==> src/rtl/chi_link_pkg.sv <==
// chi_link_pkg: shared types and constants for the CHI link-layer controller.
//   link_state_e : four-state LINKACTIVE handshake encoding (CHI order)
//   CH_REQ..CH_SNP : bit index of each channel in per-channel vectors
//   CRD_W        : width of one L-credit counter
package chi_link_pkg;

  localparam int unsigned CHI_MAX_CRD = 15;
  localparam int unsigned CRD_W       = $clog2(CHI_MAX_CRD + 1);

  localparam int unsigned CH_REQ = 0;
  localparam int unsigned CH_RSP = 1;
  localparam int unsigned CH_DAT = 2;
  localparam int unsigned CH_SNP = 3;

  typedef enum logic [1:0] {
    STOP       = 2'd0,
    ACTIVATE   = 2'd1,
    RUN        = 2'd2,
    DEACTIVATE = 2'd3
  } link_state_e;

endpackage

==> src/rtl/chi_link_crd_cnt.sv <==
// chi_link_crd_cnt: single-channel up/down L-credit counter that saturates
// at 0 and MAX instead of wrapping.
//   clk, rst : clock, async active-high reset (count clears to 0)
//   inc, dec : one credit in / one credit out this cycle
//   cnt      : registered credit count
//   ovf_c    : increment attempted at MAX (count held)
//   udf_c    : decrement attempted at 0 (count held)
module chi_link_crd_cnt
  import chi_link_pkg::*;
#(
  parameter int unsigned MAX = CHI_MAX_CRD
) (
  input  logic             clk,
  input  logic             rst,
  input  logic             inc,
  input  logic             dec,
  output logic [CRD_W-1:0] cnt,
  output logic             ovf_c,
  output logic             udf_c
);

  // Simultaneous inc and dec cancel, so neither can be an error.
  always_comb begin
    ovf_c = inc & ~dec & (cnt == CRD_W'(MAX));
    udf_c = dec & ~inc & (cnt == '0);
  end

  always_ff @(posedge clk or posedge rst) begin
    if (rst) begin
      cnt <= '0;
    end else if (inc & ~dec & ~ovf_c) begin
      cnt <= cnt + CRD_W'(1);
    end else if (dec & ~inc & ~udf_c) begin
      cnt <= cnt - CRD_W'(1);
    end
  end

endmodule

==> src/rtl/chi_link_ctrl.sv <==
// chi_link_ctrl: CHI link-layer controller for one ring node port.
// Runs the TX and RX LINKACTIVE handshakes and the per-channel L-credit
// accounting (TX credits held, RX credits outstanding, RX buffer space).
// Optional error checking: define CHI_LINK_CTRL_ERR_CHK_EN to enable the
// sticky err output and simulation assertions; otherwise err is tied 0.
//   clk, rst             : clock, async active-high reset
//   link_en              : local request to bring the TX link up/down
//   TXLINKACTIVEREQ/ACK  : TX handshake (REQ out, ACK in)
//   RXLINKACTIVEREQ/ACK  : RX handshake (REQ in, ACK out)
//   TXSACTIVE            : TX FSM not in STOP
//   tx_lcrdv             : credit received from partner, per channel
//   tx_flit_sent         : protocol flit sent (consumes a credit)
//   tx_crd_avail         : channel has a credit and TX is in RUN
//   tx_rtn_req/tx_rtn_ack: LCrdReturn request to datapath / sent
//   tx_link_run          : TX FSM in RUN
//   rx_flitv             : flit received (consumes an outstanding credit)
//   rx_buf_free          : one receive buffer entry freed
//   RXLCRDV              : credit grant to partner
//   err                  : sticky protocol/credit error
module chi_link_ctrl
  import chi_link_pkg::*;
#(
  parameter int unsigned NUM_CH       = 4,
  parameter int unsigned MAX_CRD      = CHI_MAX_CRD,
  parameter int unsigned RX_BUF_DEPTH = 4
) (
  input  logic              clk,
  input  logic              rst,
  input  logic              link_en,
  output logic              TXLINKACTIVEREQ,
  input  logic              TXLINKACTIVEACK,
  input  logic              RXLINKACTIVEREQ,
  output logic              RXLINKACTIVEACK,
  output logic              TXSACTIVE,
  input  logic [NUM_CH-1:0] tx_lcrdv,
  input  logic [NUM_CH-1:0] tx_flit_sent,
  output logic [NUM_CH-1:0] tx_crd_avail,
  output logic [NUM_CH-1:0] tx_rtn_req,
  input  logic [NUM_CH-1:0] tx_rtn_ack,
  output logic              tx_link_run,
  input  logic [NUM_CH-1:0] rx_flitv,
  input  logic [NUM_CH-1:0] rx_buf_free,
  output logic [NUM_CH-1:0] RXLCRDV,
  output logic              err
);

  link_state_e tx_state;
  link_state_e rx_state;

  logic [CRD_W-1:0] tx_cnt  [NUM_CH];
  logic [CRD_W-1:0] rx_outs [NUM_CH];
  logic [CRD_W-1:0] rx_pend [NUM_CH];

  logic [NUM_CH-1:0] tx_dec;
  logic [NUM_CH-1:0] tx_ovf;
  logic [NUM_CH-1:0] tx_udf;
  logic [NUM_CH-1:0] tx_bad_send;
  logic [NUM_CH-1:0] tx_nz;
  logic [NUM_CH-1:0] rx_ovf;
  logic [NUM_CH-1:0] rx_udf;
  logic [NUM_CH-1:0] rx_bad_flit;
  logic [NUM_CH-1:0] rx_nz;
  logic [NUM_CH-1:0] grant;
  logic [NUM_CH-1:0] pend_ovf;
  logic [NUM_CH-1:0] ch_err;

  // Flits sent outside RUN are illegal and do not consume a credit.
  assign tx_dec      = tx_rtn_ack | (tx_flit_sent & {NUM_CH{tx_state == RUN}});
  assign tx_bad_send = tx_flit_sent & ~{NUM_CH{tx_state == RUN}};

  assign tx_crd_avail = {NUM_CH{tx_state == RUN}} & tx_nz;
  assign tx_rtn_req   = {NUM_CH{tx_state == DEACTIVATE}} & tx_nz;

  // Per-channel credit counters: TX credits held, RX credits outstanding.
  for (genvar g = 0; g < int'(NUM_CH); g++) begin : g_ch
    chi_link_crd_cnt #(.MAX(MAX_CRD)) u_tx_cnt (
      .clk   (clk),
      .rst   (rst),
      .inc   (tx_lcrdv[g]),
      .dec   (tx_dec[g]),
      .cnt   (tx_cnt[g]),
      .ovf_c (tx_ovf[g]),
      .udf_c (tx_udf[g])
    );

    chi_link_crd_cnt #(.MAX(MAX_CRD)) u_rx_outs (
      .clk   (clk),
      .rst   (rst),
      .inc   (grant[g]),
      .dec   (rx_flitv[g]),
      .cnt   (rx_outs[g]),
      .ovf_c (rx_ovf[g]),
      .udf_c (rx_udf[g])
    );
  end

  // Grant decision uses current counters; RXLCRDV is its registered copy.
  always_comb begin
    tx_nz       = '0;
    rx_nz       = '0;
    grant       = '0;
    pend_ovf    = '0;
    rx_bad_flit = '0;
    for (int c = 0; c < int'(NUM_CH); c++) begin
      tx_nz[c]       = (tx_cnt[c] != '0);
      rx_nz[c]       = (rx_outs[c] != '0);
      grant[c]       = (rx_state == RUN) & (rx_pend[c] != '0) &
                       (rx_outs[c] != CRD_W'(MAX_CRD));
      pend_ovf[c]    = rx_buf_free[c] & ~grant[c] &
                       (rx_pend[c] == CRD_W'(RX_BUF_DEPTH));
      rx_bad_flit[c] = rx_flitv[c] & (rx_outs[c] == '0);
    end
  end

  assign ch_err = tx_ovf | tx_udf | tx_bad_send | rx_ovf | rx_udf |
                  rx_bad_flit | pend_ovf;

  // Free receive buffer entries not yet granted to the partner.
  always_ff @(posedge clk or posedge rst) begin
    if (rst) begin
      for (int c = 0; c < int'(NUM_CH); c++) rx_pend[c] <= CRD_W'(RX_BUF_DEPTH);
    end else begin
      for (int c = 0; c < int'(NUM_CH); c++) begin
        if (rx_buf_free[c] & ~grant[c] & ~pend_ovf[c]) begin
          rx_pend[c] <= rx_pend[c] + CRD_W'(1);
        end else if (grant[c] & ~rx_buf_free[c]) begin
          rx_pend[c] <= rx_pend[c] - CRD_W'(1);
        end
      end
    end
  end

  always_ff @(posedge clk or posedge rst) begin
    if (rst) RXLCRDV <= '0;
    else     RXLCRDV <= grant;
  end

  // TX handshake FSM.
  always_ff @(posedge clk or posedge rst) begin
    if (rst) begin
      tx_state        <= STOP;
      TXLINKACTIVEREQ <= 1'b0;
      TXSACTIVE       <= 1'b0;
      tx_link_run     <= 1'b0;
    end else begin
      case (tx_state)
        STOP: begin
          if (link_en) begin
            tx_state        <= ACTIVATE;
            TXLINKACTIVEREQ <= 1'b1;
            TXSACTIVE       <= 1'b1;
          end
        end
        ACTIVATE: begin
          if (TXLINKACTIVEACK) begin
            tx_state    <= RUN;
            tx_link_run <= 1'b1;
          end
        end
        RUN: begin
          if (!link_en) begin
            tx_state        <= DEACTIVATE;
            TXLINKACTIVEREQ <= 1'b0;
            tx_link_run     <= 1'b0;
          end
        end
        DEACTIVATE: begin
          // link_en is ignored here: the link must fully reach STOP first.
          if ((tx_nz == '0) && !TXLINKACTIVEACK) begin
            tx_state  <= STOP;
            TXSACTIVE <= 1'b0;
          end
        end
        default: tx_state <= STOP;
      endcase
    end
  end

  // RX handshake FSM.
  always_ff @(posedge clk or posedge rst) begin
    if (rst) begin
      rx_state        <= STOP;
      RXLINKACTIVEACK <= 1'b0;
    end else begin
      case (rx_state)
        STOP: begin
          if (RXLINKACTIVEREQ) rx_state <= ACTIVATE;
        end
        ACTIVATE: begin
          rx_state        <= RUN;
          RXLINKACTIVEACK <= 1'b1;
        end
        RUN: begin
          if (!RXLINKACTIVEREQ) rx_state <= DEACTIVATE;
        end
        DEACTIVATE: begin
          if (rx_nz == '0) begin
            rx_state        <= STOP;
            RXLINKACTIVEACK <= 1'b0;
          end
        end
        default: rx_state <= STOP;
      endcase
    end
  end

`ifdef CHI_LINK_CTRL_ERR_CHK_EN
  always_ff @(posedge clk or posedge rst) begin
    if (rst)          err <= 1'b0;
    else if (|ch_err) err <= 1'b1;
  end

  // Name the offending channel in simulation.
  always @(posedge clk) begin
    if (!rst) begin
      for (int c = 0; c < int'(NUM_CH); c++) begin
        assert (!ch_err[c])
          else $warning("chi_link_ctrl: credit/protocol error on channel %0d", c);
      end
    end
  end
`else
  logic unused_err;
  assign unused_err = |ch_err;
  assign err        = 1'b0;
`endif

endmodule

==> config.mk <==
export PLATFORM = ihp-sg13g2
export DESIGN_NAME = chi_link_ctrl
export DESIGN_NICKNAME = d
export VERILOG_FILES = /design/src/rtl/chi_link_pkg.sv /design/src/rtl/chi_link_crd_cnt.sv /design/src/rtl/chi_link_ctrl.sv
export SDC_FILE = /design/constraint.sdc
export NUM_CORES = 1
export LEC_CHECK = 0
export BUFFER_PORTS_ARGS = -buffer_cell sg13g2_buf_2
export CORE_MARGIN = 20
export CORE_UTILIZATION = 65
export CTS_CLUSTER_SIZE = 7
export DETAILED_ROUTE_END_ITERATION = 10
export PLACE_DENSITY = 0.88
export SLEW_MARGIN = 20
export SYNTH_ARGS = -nofsm -noshare
export SYNTH_HDL_FRONTEND = slang
export SYNTH_SLANG_ARGS = --single-unit
==> constraint.sdc <==
create_clock -name clk -period 3.1 [get_ports clk]
set_input_delay 0.31 -clock clk [delete_from_list [all_inputs] [get_ports clk]]
set_output_delay 0.31 -clock clk [all_outputs]
set_load 0.01 [all_outputs]
==> results.md, run 1 <==
Floorplan
- **area of the core** 11430 um2
- **initial standard-cell utilization of the core** 66.98%
- **height of the die** 148.5 um
- **tap cell count** 0
- **Total Die Area** 22060 um2
- **Core Rows** 28
- **Die X** 148.5 um
- **number of placed I/O pins** 42

Layout
- **# nets final** 619
- **antenna diode count** 0
- **proportion of layout cells with a drive suffix above 1** 10.23%
- **area delta synth->final** 6.540%
- **fillcell total** 550

Timing
- **final-layout setup total negative slack** 0 ns
- **slew at the pin closest to its max-slew limit** 0.4767 ns
- **final count of negative-setup-slack endpoints** 0
- **clock skew** 0.003858 ns
- **number of endpoints with negative hold slack in the final report** 0
- **share of the cycle needed by the critical path after routing** 48.82%
- **final slew viol count** 0
- **final critical path time including I/O delays and setup** 1.513 ns
- **maximum clock frequency** 660.8 MHz
- **number of max-fanout violations in the final report** 1
- **RSZ-0062 raised after global routing** false
- **post-route worst hold slack** 0.1781 ns
- **worst max-slew margin expressed relative to the limit** 80.99%

Clock network
- **cell chosen for the clock root** sg13g2_buf_4
- **total CTS buffers** 17
- **TritonCTS clock tree** done
- **count of buffers added by post-CTS timing repair for setup** 0
- **maximum clock path buffer count** 2
- **worst-skew pair later-pin latency** 0.33 ns
- **# resized after CTS** 0
- **count of H-tree levels built during CTS** 4
- **count of hold buffers inserted by post-cts repair** 0
- **register clock-pin slew on the reported worst setup and hold paths** 0.03 ns
- **clock net sink count** 60

Detailed routing
- **TritonRoute pass-1 iters** 5
- **final routed wirelength across all metal layers** 13330 um
- **DRC** 0
- **routed via count divided by cell count** 6.760
- **number of routed nets with antenna violations** 0
- **via count** 4029
- **Wirelength per Cell** 22.37 um
- **number of design-rule violations left by the first detailed-router iteration** 222

Pwr
- **Final Power** 3.245 mW
- **total power density per cell area** 397.8 nW/um2
- **leak pwr** 247.9 nW
- **maximum VDD drop** 3389 uV

Setup path
- **crit start category** register
- **crit path cell chain** nand2b_1 > buf_1 > a221oi_1 > nand2_1 > mux2_1 > a21o_1
- **standard cell with the maximum stage delay on the critical path** sg13g2_a221oi_1
- **critical setup path kind** register to register
- **crit path DAT** 1.73 ns
- **data required time of the critical path** 3.32 ns
- **crit end category** register
- **largest incremental delay on the critical path** 0.33 ns
- **maximum fanout encountered on the critical timing path** 8

Yosys
- **total number of yosys warnings** 1
- **Syn Nets** 579
- **portion of the post-synthesis area used by sequential elements** 38.39%
- **Gate Count Post-Synth** 554
- **count of cell types in the netlist** 33
- **synthesized flop and latch total** 60
- **average instance area after synthesis** 13.82 um2
- **Cell Area, Synth** 7657 um2

Outcome
- **result of the run** complete, but fails checks
- **failing checks** max-fanout violations

Place
- **number of input and output port buffers inserted** 40
- **GP Congestion** 0.4951
- **detailed-placement wirelength estimate** 10170 um

Worst hold path
- **worst min path class** input pin to register

GRT
- **Overflow after GRT** 0
- **Global Route Usage Sum** 8.409%
- **initial antenna violation count** 0
- **pin count of the biggest net entering global routing** 17
- **first-pass GRT wire length** 21780 um
- **number of global-route vias before repair** 3730

Run
- **max-cap check violation count** 0

-- synthesized netlist by cell type --
cell / n / area, um2
sg13g2_dfrbpq_1: 60 / 2939
sg13g2_o21ai_1: 48 / 435.5
sg13g2_nor2_1: 44 / 319.3
sg13g2_a21oi_1: 43 / 390.1
sg13g2_nand2_1: 33 / 239.5
sg13g2_inv_1: 32 / 174.2
sg13g2_nor3_1: 30 / 272.2
sg13g2_buf_2: 25 / 226.8
sg13g2_and2_1: 21 / 190.5
sg13g2_buf_1: 21 / 152.4
sg13g2_nor2b_1: 20 / 181.4
sg13g2_nand4_1: 19 / 206.8
sg13g2_nand2b_1: 17 / 154.2
sg13g2_nand3_1: 17 / 154.2
sg13g2_a221oi_1: 14 / 203.2
sg13g2_a21o_1: 13 / 165.1
sg13g2_a22oi_1: 13 / 141.0
sg13g2_nor4_1: 12 / 130.6
sg13g2_xnor2_1: 11 / 159.7
sg13g2_and3_1: 10 / 127.0
sg13g2_nand3b_1: 10 / 127.0
sg13g2_or2_1: 9 / 81.65
sg13g2_buf_4: 6 / 87.09
sg13g2_and4_1: 5 / 72.58
sg13g2_mux2_1: 4 / 72.58
sg13g2_xor2_1: 4 / 58.06
sg13g2_buf_8: 3 / 70.76
sg13g2_or3_1: 3 / 38.10
sg13g2_and2_2: 2 / 21.77
sg13g2_or4_1: 2 / 29.03
sg13g2_nand2b_2: 1 / 14.52
sg13g2_nor2b_2: 1 / 12.70
sg13g2_tielo: 1 / 7.258
-- through the flow --
step	area, um2	setup slack, ns	util (%)	std cells
detailed placement	7744	1.639	67.75	575
floorplan	7657	1.530	-	554
finish	8158	1.587	71.37	596
global route	8158	1.440	71.37	596
global placement	7744	1.730	67.75	575
CTS	8158	1.604	71.37	596
-- layout make-up --
cell class / instances / area [um2] / share of cell area [%]
tie: 1 / 7.258 / 0.08897
clock buffer: 17 / 391.9 / 4.804
sequential: 60 / 2939 / 36.03
inverter: 32 / 174.2 / 2.135
clock inverter: 4 / 21.77 / 0.2669
timing repair buffer: 76 / 624.2 / 7.651
multi-input combinational: 406 / 3999 / 49.02
-- critical path: cells and delay by family (launching register included) --
kind                   cells  cell delay, ns
AND/OR/NAND/NOR            2            0.38
flip-flops                 1            0.22
buffers and inverters      1            0.16
multiplexers               1            0.18
AO/OA/AOI/OAI              2            0.45
-- cells in the final DEF (no fill, tap or decap) --
| cell | synthesis | routed |
|---|---|---|
| sg13g2_and2_2 | 2 | 2 |
| sg13g2_nand3_1 | 17 | 17 |
| sg13g2_buf_4 | 6 | 1 |
| sg13g2_nand2_1 | 33 | 33 |
| sg13g2_or4_1 | 2 | 2 |
| sg13g2_and4_1 | 5 | 5 |
| sg13g2_tielo | 1 | 1 |
| sg13g2_nand2b_1 | 17 | 17 |
| sg13g2_a22oi_1 | 13 | 13 |
| sg13g2_nor4_1 | 12 | 12 |
| sg13g2_nor3_1 | 30 | 30 |
| sg13g2_nor2b_1 | 20 | 20 |
| sg13g2_buf_2 | 25 | 40 |
| sg13g2_or3_1 | 3 | 3 |
| sg13g2_dfrbpq_1 | 60 | 60 |
| sg13g2_buf_1 | 21 | 36 |
| sg13g2_a21o_1 | 13 | 13 |
| sg13g2_nand4_1 | 19 | 19 |
| sg13g2_and2_1 | 21 | 21 |
| sg13g2_nand2b_2 | 1 | 1 |
| sg13g2_mux2_1 | 4 | 4 |
| sg13g2_and3_1 | 10 | 10 |
| sg13g2_nor2b_2 | 1 | 1 |
| sg13g2_nor2_1 | 44 | 44 |
| sg13g2_xor2_1 | 4 | 4 |
| sg13g2_buf_8 | 3 | 16 |
| sg13g2_nand3b_1 | 10 | 10 |
| sg13g2_inv_1 | 32 | 36 |
| sg13g2_or2_1 | 9 | 9 |
| sg13g2_o21ai_1 | 48 | 48 |
| sg13g2_xnor2_1 | 11 | 11 |
| sg13g2_a221oi_1 | 14 | 14 |
| sg13g2_a21oi_1 | 43 | 43 |
-- where the power goes --
group	internal [mW]	total (mW)	switching (mW)
clock network	0.392	0.609	0.217
logic	0.451	0.981	0.530
registers	1.42	1.66	0.233
-- path summary, 6_finish.rpt --
path / start / endpoint / slack, ns / depth (start not counted)
setup / recovery: rx_state[1] / g_ch[3].u_rx_outs.cnt[2] / 1.59 / 6
hold / removal: TXLINKACTIVEACK / tx_state[1] / 0.18 / 3
setup reg to reg: rx_state[1] / g_ch[3].u_rx_outs.cnt[2] / 1.59 / 6
hold reg to reg: TXSACTIVE / TXSACTIVE / 0.31 / 2
max in group asynchronous: rst / g_ch[3].u_rx_outs.cnt[0] / 2.07 / 5
min in group asynchronous: rst / TXLINKACTIVEREQ / 0.25 / 2
-- logic make-up after synthesis --
logic type | count (synthesis) | share of synthesized area, %
AND/OR/NAND/NOR | 256 | 31.00
AO/OA/AOI/OAI | 131 | 17.44
buffers and inverters | 87 | 9.290
flip-flops | 60 | 38.39
XOR/XNOR | 15 | 2.844
multiplexers | 4 | 0.9479
other | 1 | 0.09479
-- registers in the layout, indices dropped and copies added (netlist names) --
| register | cells |
|---|---|
| g_ch.u_rx_outs.cnt | 16 |
| g_ch.u_tx_cnt.cnt | 16 |
| rx_pend | 16 |
| RXLCRDV | 4 |
| rx_state | 2 |
| tx_state | 2 |
| RXLINKACTIVEACK | 1 |
| TXLINKACTIVEREQ | 1 |
| TXSACTIVE | 1 |
| tx_link_run | 1 |
-- metal layers --
metal	GRT usage [%]	routed length, um	share of wire, %	vias to the layer above
Metal1	-	-	-	2045
Metal2	23.87	7438	56	1820
Metal3	11.37	5208	39	162
Metal4	0	673	5.0	2
Metal5	0	9	0.068	-
(Power assumes the default switching activity.)
==> run 2: changes to the inputs <==
--- a/config.mk
+++ b/config.mk
@@ -7,10 +7,10 @@
 export LEC_CHECK = 0
 export BUFFER_PORTS_ARGS = -buffer_cell sg13g2_buf_2
 export CORE_MARGIN = 20
-export CORE_UTILIZATION = 65
+export CORE_UTILIZATION = 61
 export CTS_CLUSTER_SIZE = 7
 export DETAILED_ROUTE_END_ITERATION = 10
-export PLACE_DENSITY = 0.88
+export PLACE_DENSITY = 0.83
 export SLEW_MARGIN = 20
 export SYNTH_ARGS = -nofsm -noshare
 export SYNTH_HDL_FRONTEND = slang
==> constraint.sdc (replaced) <==
create_clock -name clk -period 1.58 [get_ports clk]
set_input_delay 0.158 -clock clk [delete_from_list [all_inputs] [get_ports clk]]
set_output_delay 0.158 -clock clk [all_outputs]
set_load 0.01 [all_outputs]
==> results.md, run 2 (synthesized netlist as in run 1, its figures left out) <==
Outcome
- **result of the run** complete, but fails checks, unchanged
- **failing checks** max-fanout violations, unchanged

Floorplan
- **Total Die Area** 23110 um2, was 22060 um2
- **height of the die** 152.0 um, was 148.5 um
- **Core Rows** 28, unchanged
- **tap cell count** 0, unchanged
- **Die X** 152.0 um, was 148.5 um
- **initial standard-cell utilization of the core** 64.68%, was 66.98%
- **area of the core** 11840 um2, was 11430 um2
- **number of placed I/O pins** 42, unchanged

Place
- **detailed-placement wirelength estimate** 10040 um, was 10170 um
- **number of input and output port buffers inserted** 40, unchanged
- **GP Congestion** 0.4905, was 0.4951
- **placed cell count** 582, was 575

Timing
- **number of endpoints with negative hold slack in the final report** 0, unchanged
- **number of max-fanout violations in the final report** 1, unchanged
- **worst max-slew margin expressed relative to the limit** 82.41%, was 80.99%
- **clock skew** 0.008229 ns, was 0.003858 ns
- **share of the cycle needed by the critical path after routing** 83.91%, was 48.82%
- **RSZ-0062 raised after global routing** false, unchanged
- **final-layout setup total negative slack** 0 ns, unchanged
- **final slew viol count** 0, unchanged
- **slew at the pin closest to its max-slew limit** 0.4410 ns, was 0.4767 ns
- **final critical path time including I/O delays and setup** 1.326 ns, was 1.513 ns
- **maximum clock frequency** 754.2 MHz, was 660.8 MHz
- **final count of negative-setup-slack endpoints** 0, unchanged

Detailed routing
- **DRC** 0, unchanged
- **Detail Route Metal3 WL** 5308 um, was 5208 um
- **TritonRoute pass-1 iters** 4, was 5
- **Wirelength per Cell** 21.54 um, was 22.37 um
- **sum of routed wire segments on Metal2** 7058 um, was 7438 um
- **routed via count divided by cell count** 6.557, was 6.760
- **total Metal4 wirelength after detailed routing** 580 um, was 673 um
- **number of design-rule violations left by the first detailed-router iteration** 231, was 222
- **number of routed nets with antenna violations** 0, unchanged
- **via count** 3954, was 4029
- **final routed wirelength across all metal layers** 12990 um, was 13330 um

Worst hold path
- **min-delay src** rx_flitv[0], was TXLINKACTIVEACK
- **Hold Crit Endpoint** g_ch[0].u_rx_outs.cnt[3], was tx_state[1]
- **number of cells on the worst hold path** 2, was 3
- **worst min path class** input pin to register, unchanged

Clock network
- **worst-skew pair later-pin latency** 0.34 ns, was 0.33 ns
- **count of buffers added by post-CTS timing repair for setup** 0, unchanged
- **count of H-tree levels built during CTS** 4, unchanged
- **total CTS buffers** 17, unchanged
- **register clock-pin slew on the reported worst setup and hold paths** 0.03 ns, about the same
- **count of hold buffers inserted by post-cts repair** 0, unchanged
- **clock net sink count** 60, unchanged
- **TritonCTS clock tree** done, unchanged
- **maximum clock path buffer count** 2, unchanged
- **# resized after CTS** 0, unchanged
- **cell chosen for the clock root** sg13g2_buf_4, unchanged

Setup path
- **critical setup path kind** register to register, unchanged
- **maximum fanout encountered on the critical timing path** 7, was 8
- **worst r2r path cells** 6, unchanged
- **Worst path depth** 6, unchanged
- **data required time of the critical path** 1.79 ns, was 3.32 ns
- **endpoint of the worst register-to-register path** g_ch[3].u_rx_outs.cnt[1], was g_ch[3].u_rx_outs.cnt[2]
- **standard cell with the maximum stage delay on the critical path** sg13g2_a221oi_1, unchanged
- **register-to-register setup slack** 0.25 ns, was 1.59 ns
- **cell repeated most along the worst path** sg13g2_mux2_1
- **crit start category** register, unchanged
- **largest incremental delay on the critical path** 0.28 ns, was 0.33 ns
- **crit end category** register, unchanged
- **worst flop-to-flop path startpoint** rx_state[0], was rx_state[1]
- **Worst path top cell family by delay** simple AND/OR/NAND/NOR gates, was compound AO/OA/AOI/OAI gates
- **start point of the critical path** rx_state[0], was rx_state[1]
- **worst path buffer plus inverter count** 1, unchanged
- **crit path DAT** 1.54 ns, was 1.73 ns
- **crit path cell chain** nand2b_1 > buf_1 > a221oi_1 > nand2_1 > mux2_1 > mux2_1, was nand2b_1 > buf_1 > a221oi_1 > nand2_1 > mux2_1 > a21o_1

GRT
- **pin count of the biggest net entering global routing** 17, unchanged
- **Metal3 Track Usage GR** 11.35%, was 11.37%
- **global routing Metal4 resource utilization** 0.1573%, was 0%
- **Metal2 Resource Use GR** 21.35%, was 23.87%
- **number of global-route vias before repair** 3743, was 3730
- **initial antenna violation count** 0, unchanged
- **most used routing layer in global routing** Metal2, unchanged
- **Global Route Usage Sum** 7.907%, was 8.409%
- **Overflow after GRT** 0, unchanged
- **first-pass GRT wire length** 21850 um, was 21780 um

Layout
- **# nets final** 626, was 619
- **antenna diode count** 0, unchanged
- **most common library cell in the layout ignoring fill and taps** sg13g2_dfrbpq_1, unchanged
- **area delta synth->final** 7.227%, was 6.540%
- **proportion of layout cells with a drive suffix above 1** 10.28%, was 10.23%
- **biggest registers after layout** g_ch.u_rx_outs.cnt (16), g_ch.u_tx_cnt.cnt (16), rx_pend (16), unchanged
- **highest-count cells in the layout ignoring fill and taps** sg13g2_dfrbpq_1 (60), sg13g2_o21ai_1 (48), sg13g2_nor2_1 (44), sg13g2_a21oi_1 (43), sg13g2_buf_1 (42), was sg13g2_dfrbpq_1 (60), sg13g2_o21ai_1 (48), sg13g2_nor2_1 (44), sg13g2_a21oi_1 (43), sg13g2_buf_2 (40)
- **filler-free cell count of the finished design** 603, was 596

Pwr
- **leak pwr** 274.5 nW, was 247.9 nW
- **maximum VDD drop** 8045 uV, was 3389 uV
- **total power density per cell area** 775.3 nW/um2, was 397.8 nW/um2

Run
- **max-cap check violation count** 0, unchanged

==> run 2: worst max path at each step <==
stage,to,slack (ns)
2_1_floorplan,RXLCRDV[0],0.16
3_3_place_gp,g_ch[0].u_rx_outs.cnt[2],0.36
3_5_place_dp,rx_pend[5],0.27
4_1_cts,g_ch[3].u_rx_outs.cnt[1],0.26
5_1_grt,g_ch[3].u_rx_outs.cnt[1],0.11
6_report,g_ch[3].u_rx_outs.cnt[1],0.25
==> run 2: power breakdown <==
part | total, mW | internal (mW) | switching [mW]
clock network | 1.20 | 0.769 | 0.435
registers | 3.21 | 2.79 | 0.424
logic | 1.95 | 0.900 | 1.05
total | 6.37 | 4.46 | 1.91
==> run 2: stage by stage <==
step                instance area [um2]  util [%]  setup WS [ns]  total power, mW  hold slack (ns)
finish                             8210     69.36         0.2542            6.365          0.02199
detailed placement                 7796     65.86         0.2735            5.147           0.2993
global route                       8210     69.36         0.1092            6.735          0.01248
global placement                   7796     65.86         0.3616            5.046           0.2956
floorplan                          7657         -         0.1615            4.862           0.2661
CTS                                8210     69.36         0.2625            6.367         0.008281
==> run 2: per-layer routing <==
layer   share of wire (%)  up-vias
Metal1                  -     2062
Metal2                 54     1737
Metal3                 41      150
Metal4                4.5        5
Metal5               0.31        -
==> run 2: worst reg2reg max path, stage delays in order, from the launching register on <==
cell             delay [ns]
sg13g2_dfrbpq_1        0.21
sg13g2_nand2b_1        0.11
sg13g2_buf_1           0.14
sg13g2_a221oi_1        0.28
sg13g2_nand2_1         0.18
sg13g2_mux2_1          0.16
sg13g2_mux2_1          0.12
==> run 2: area by class of cell <==
cell class | instances | area, um2
Clock buffer | 17 | 391.9
Clock inverter | 4 | 21.77
Fill cell | 578 | 3627
Inverter | 32 | 174.2
Multi-Input combinational cell | 406 | 3999
Sequential cell | 60 | 2939
Tie cell | 1 | 7.258
Timing Repair Buffer | 83 | 676.8
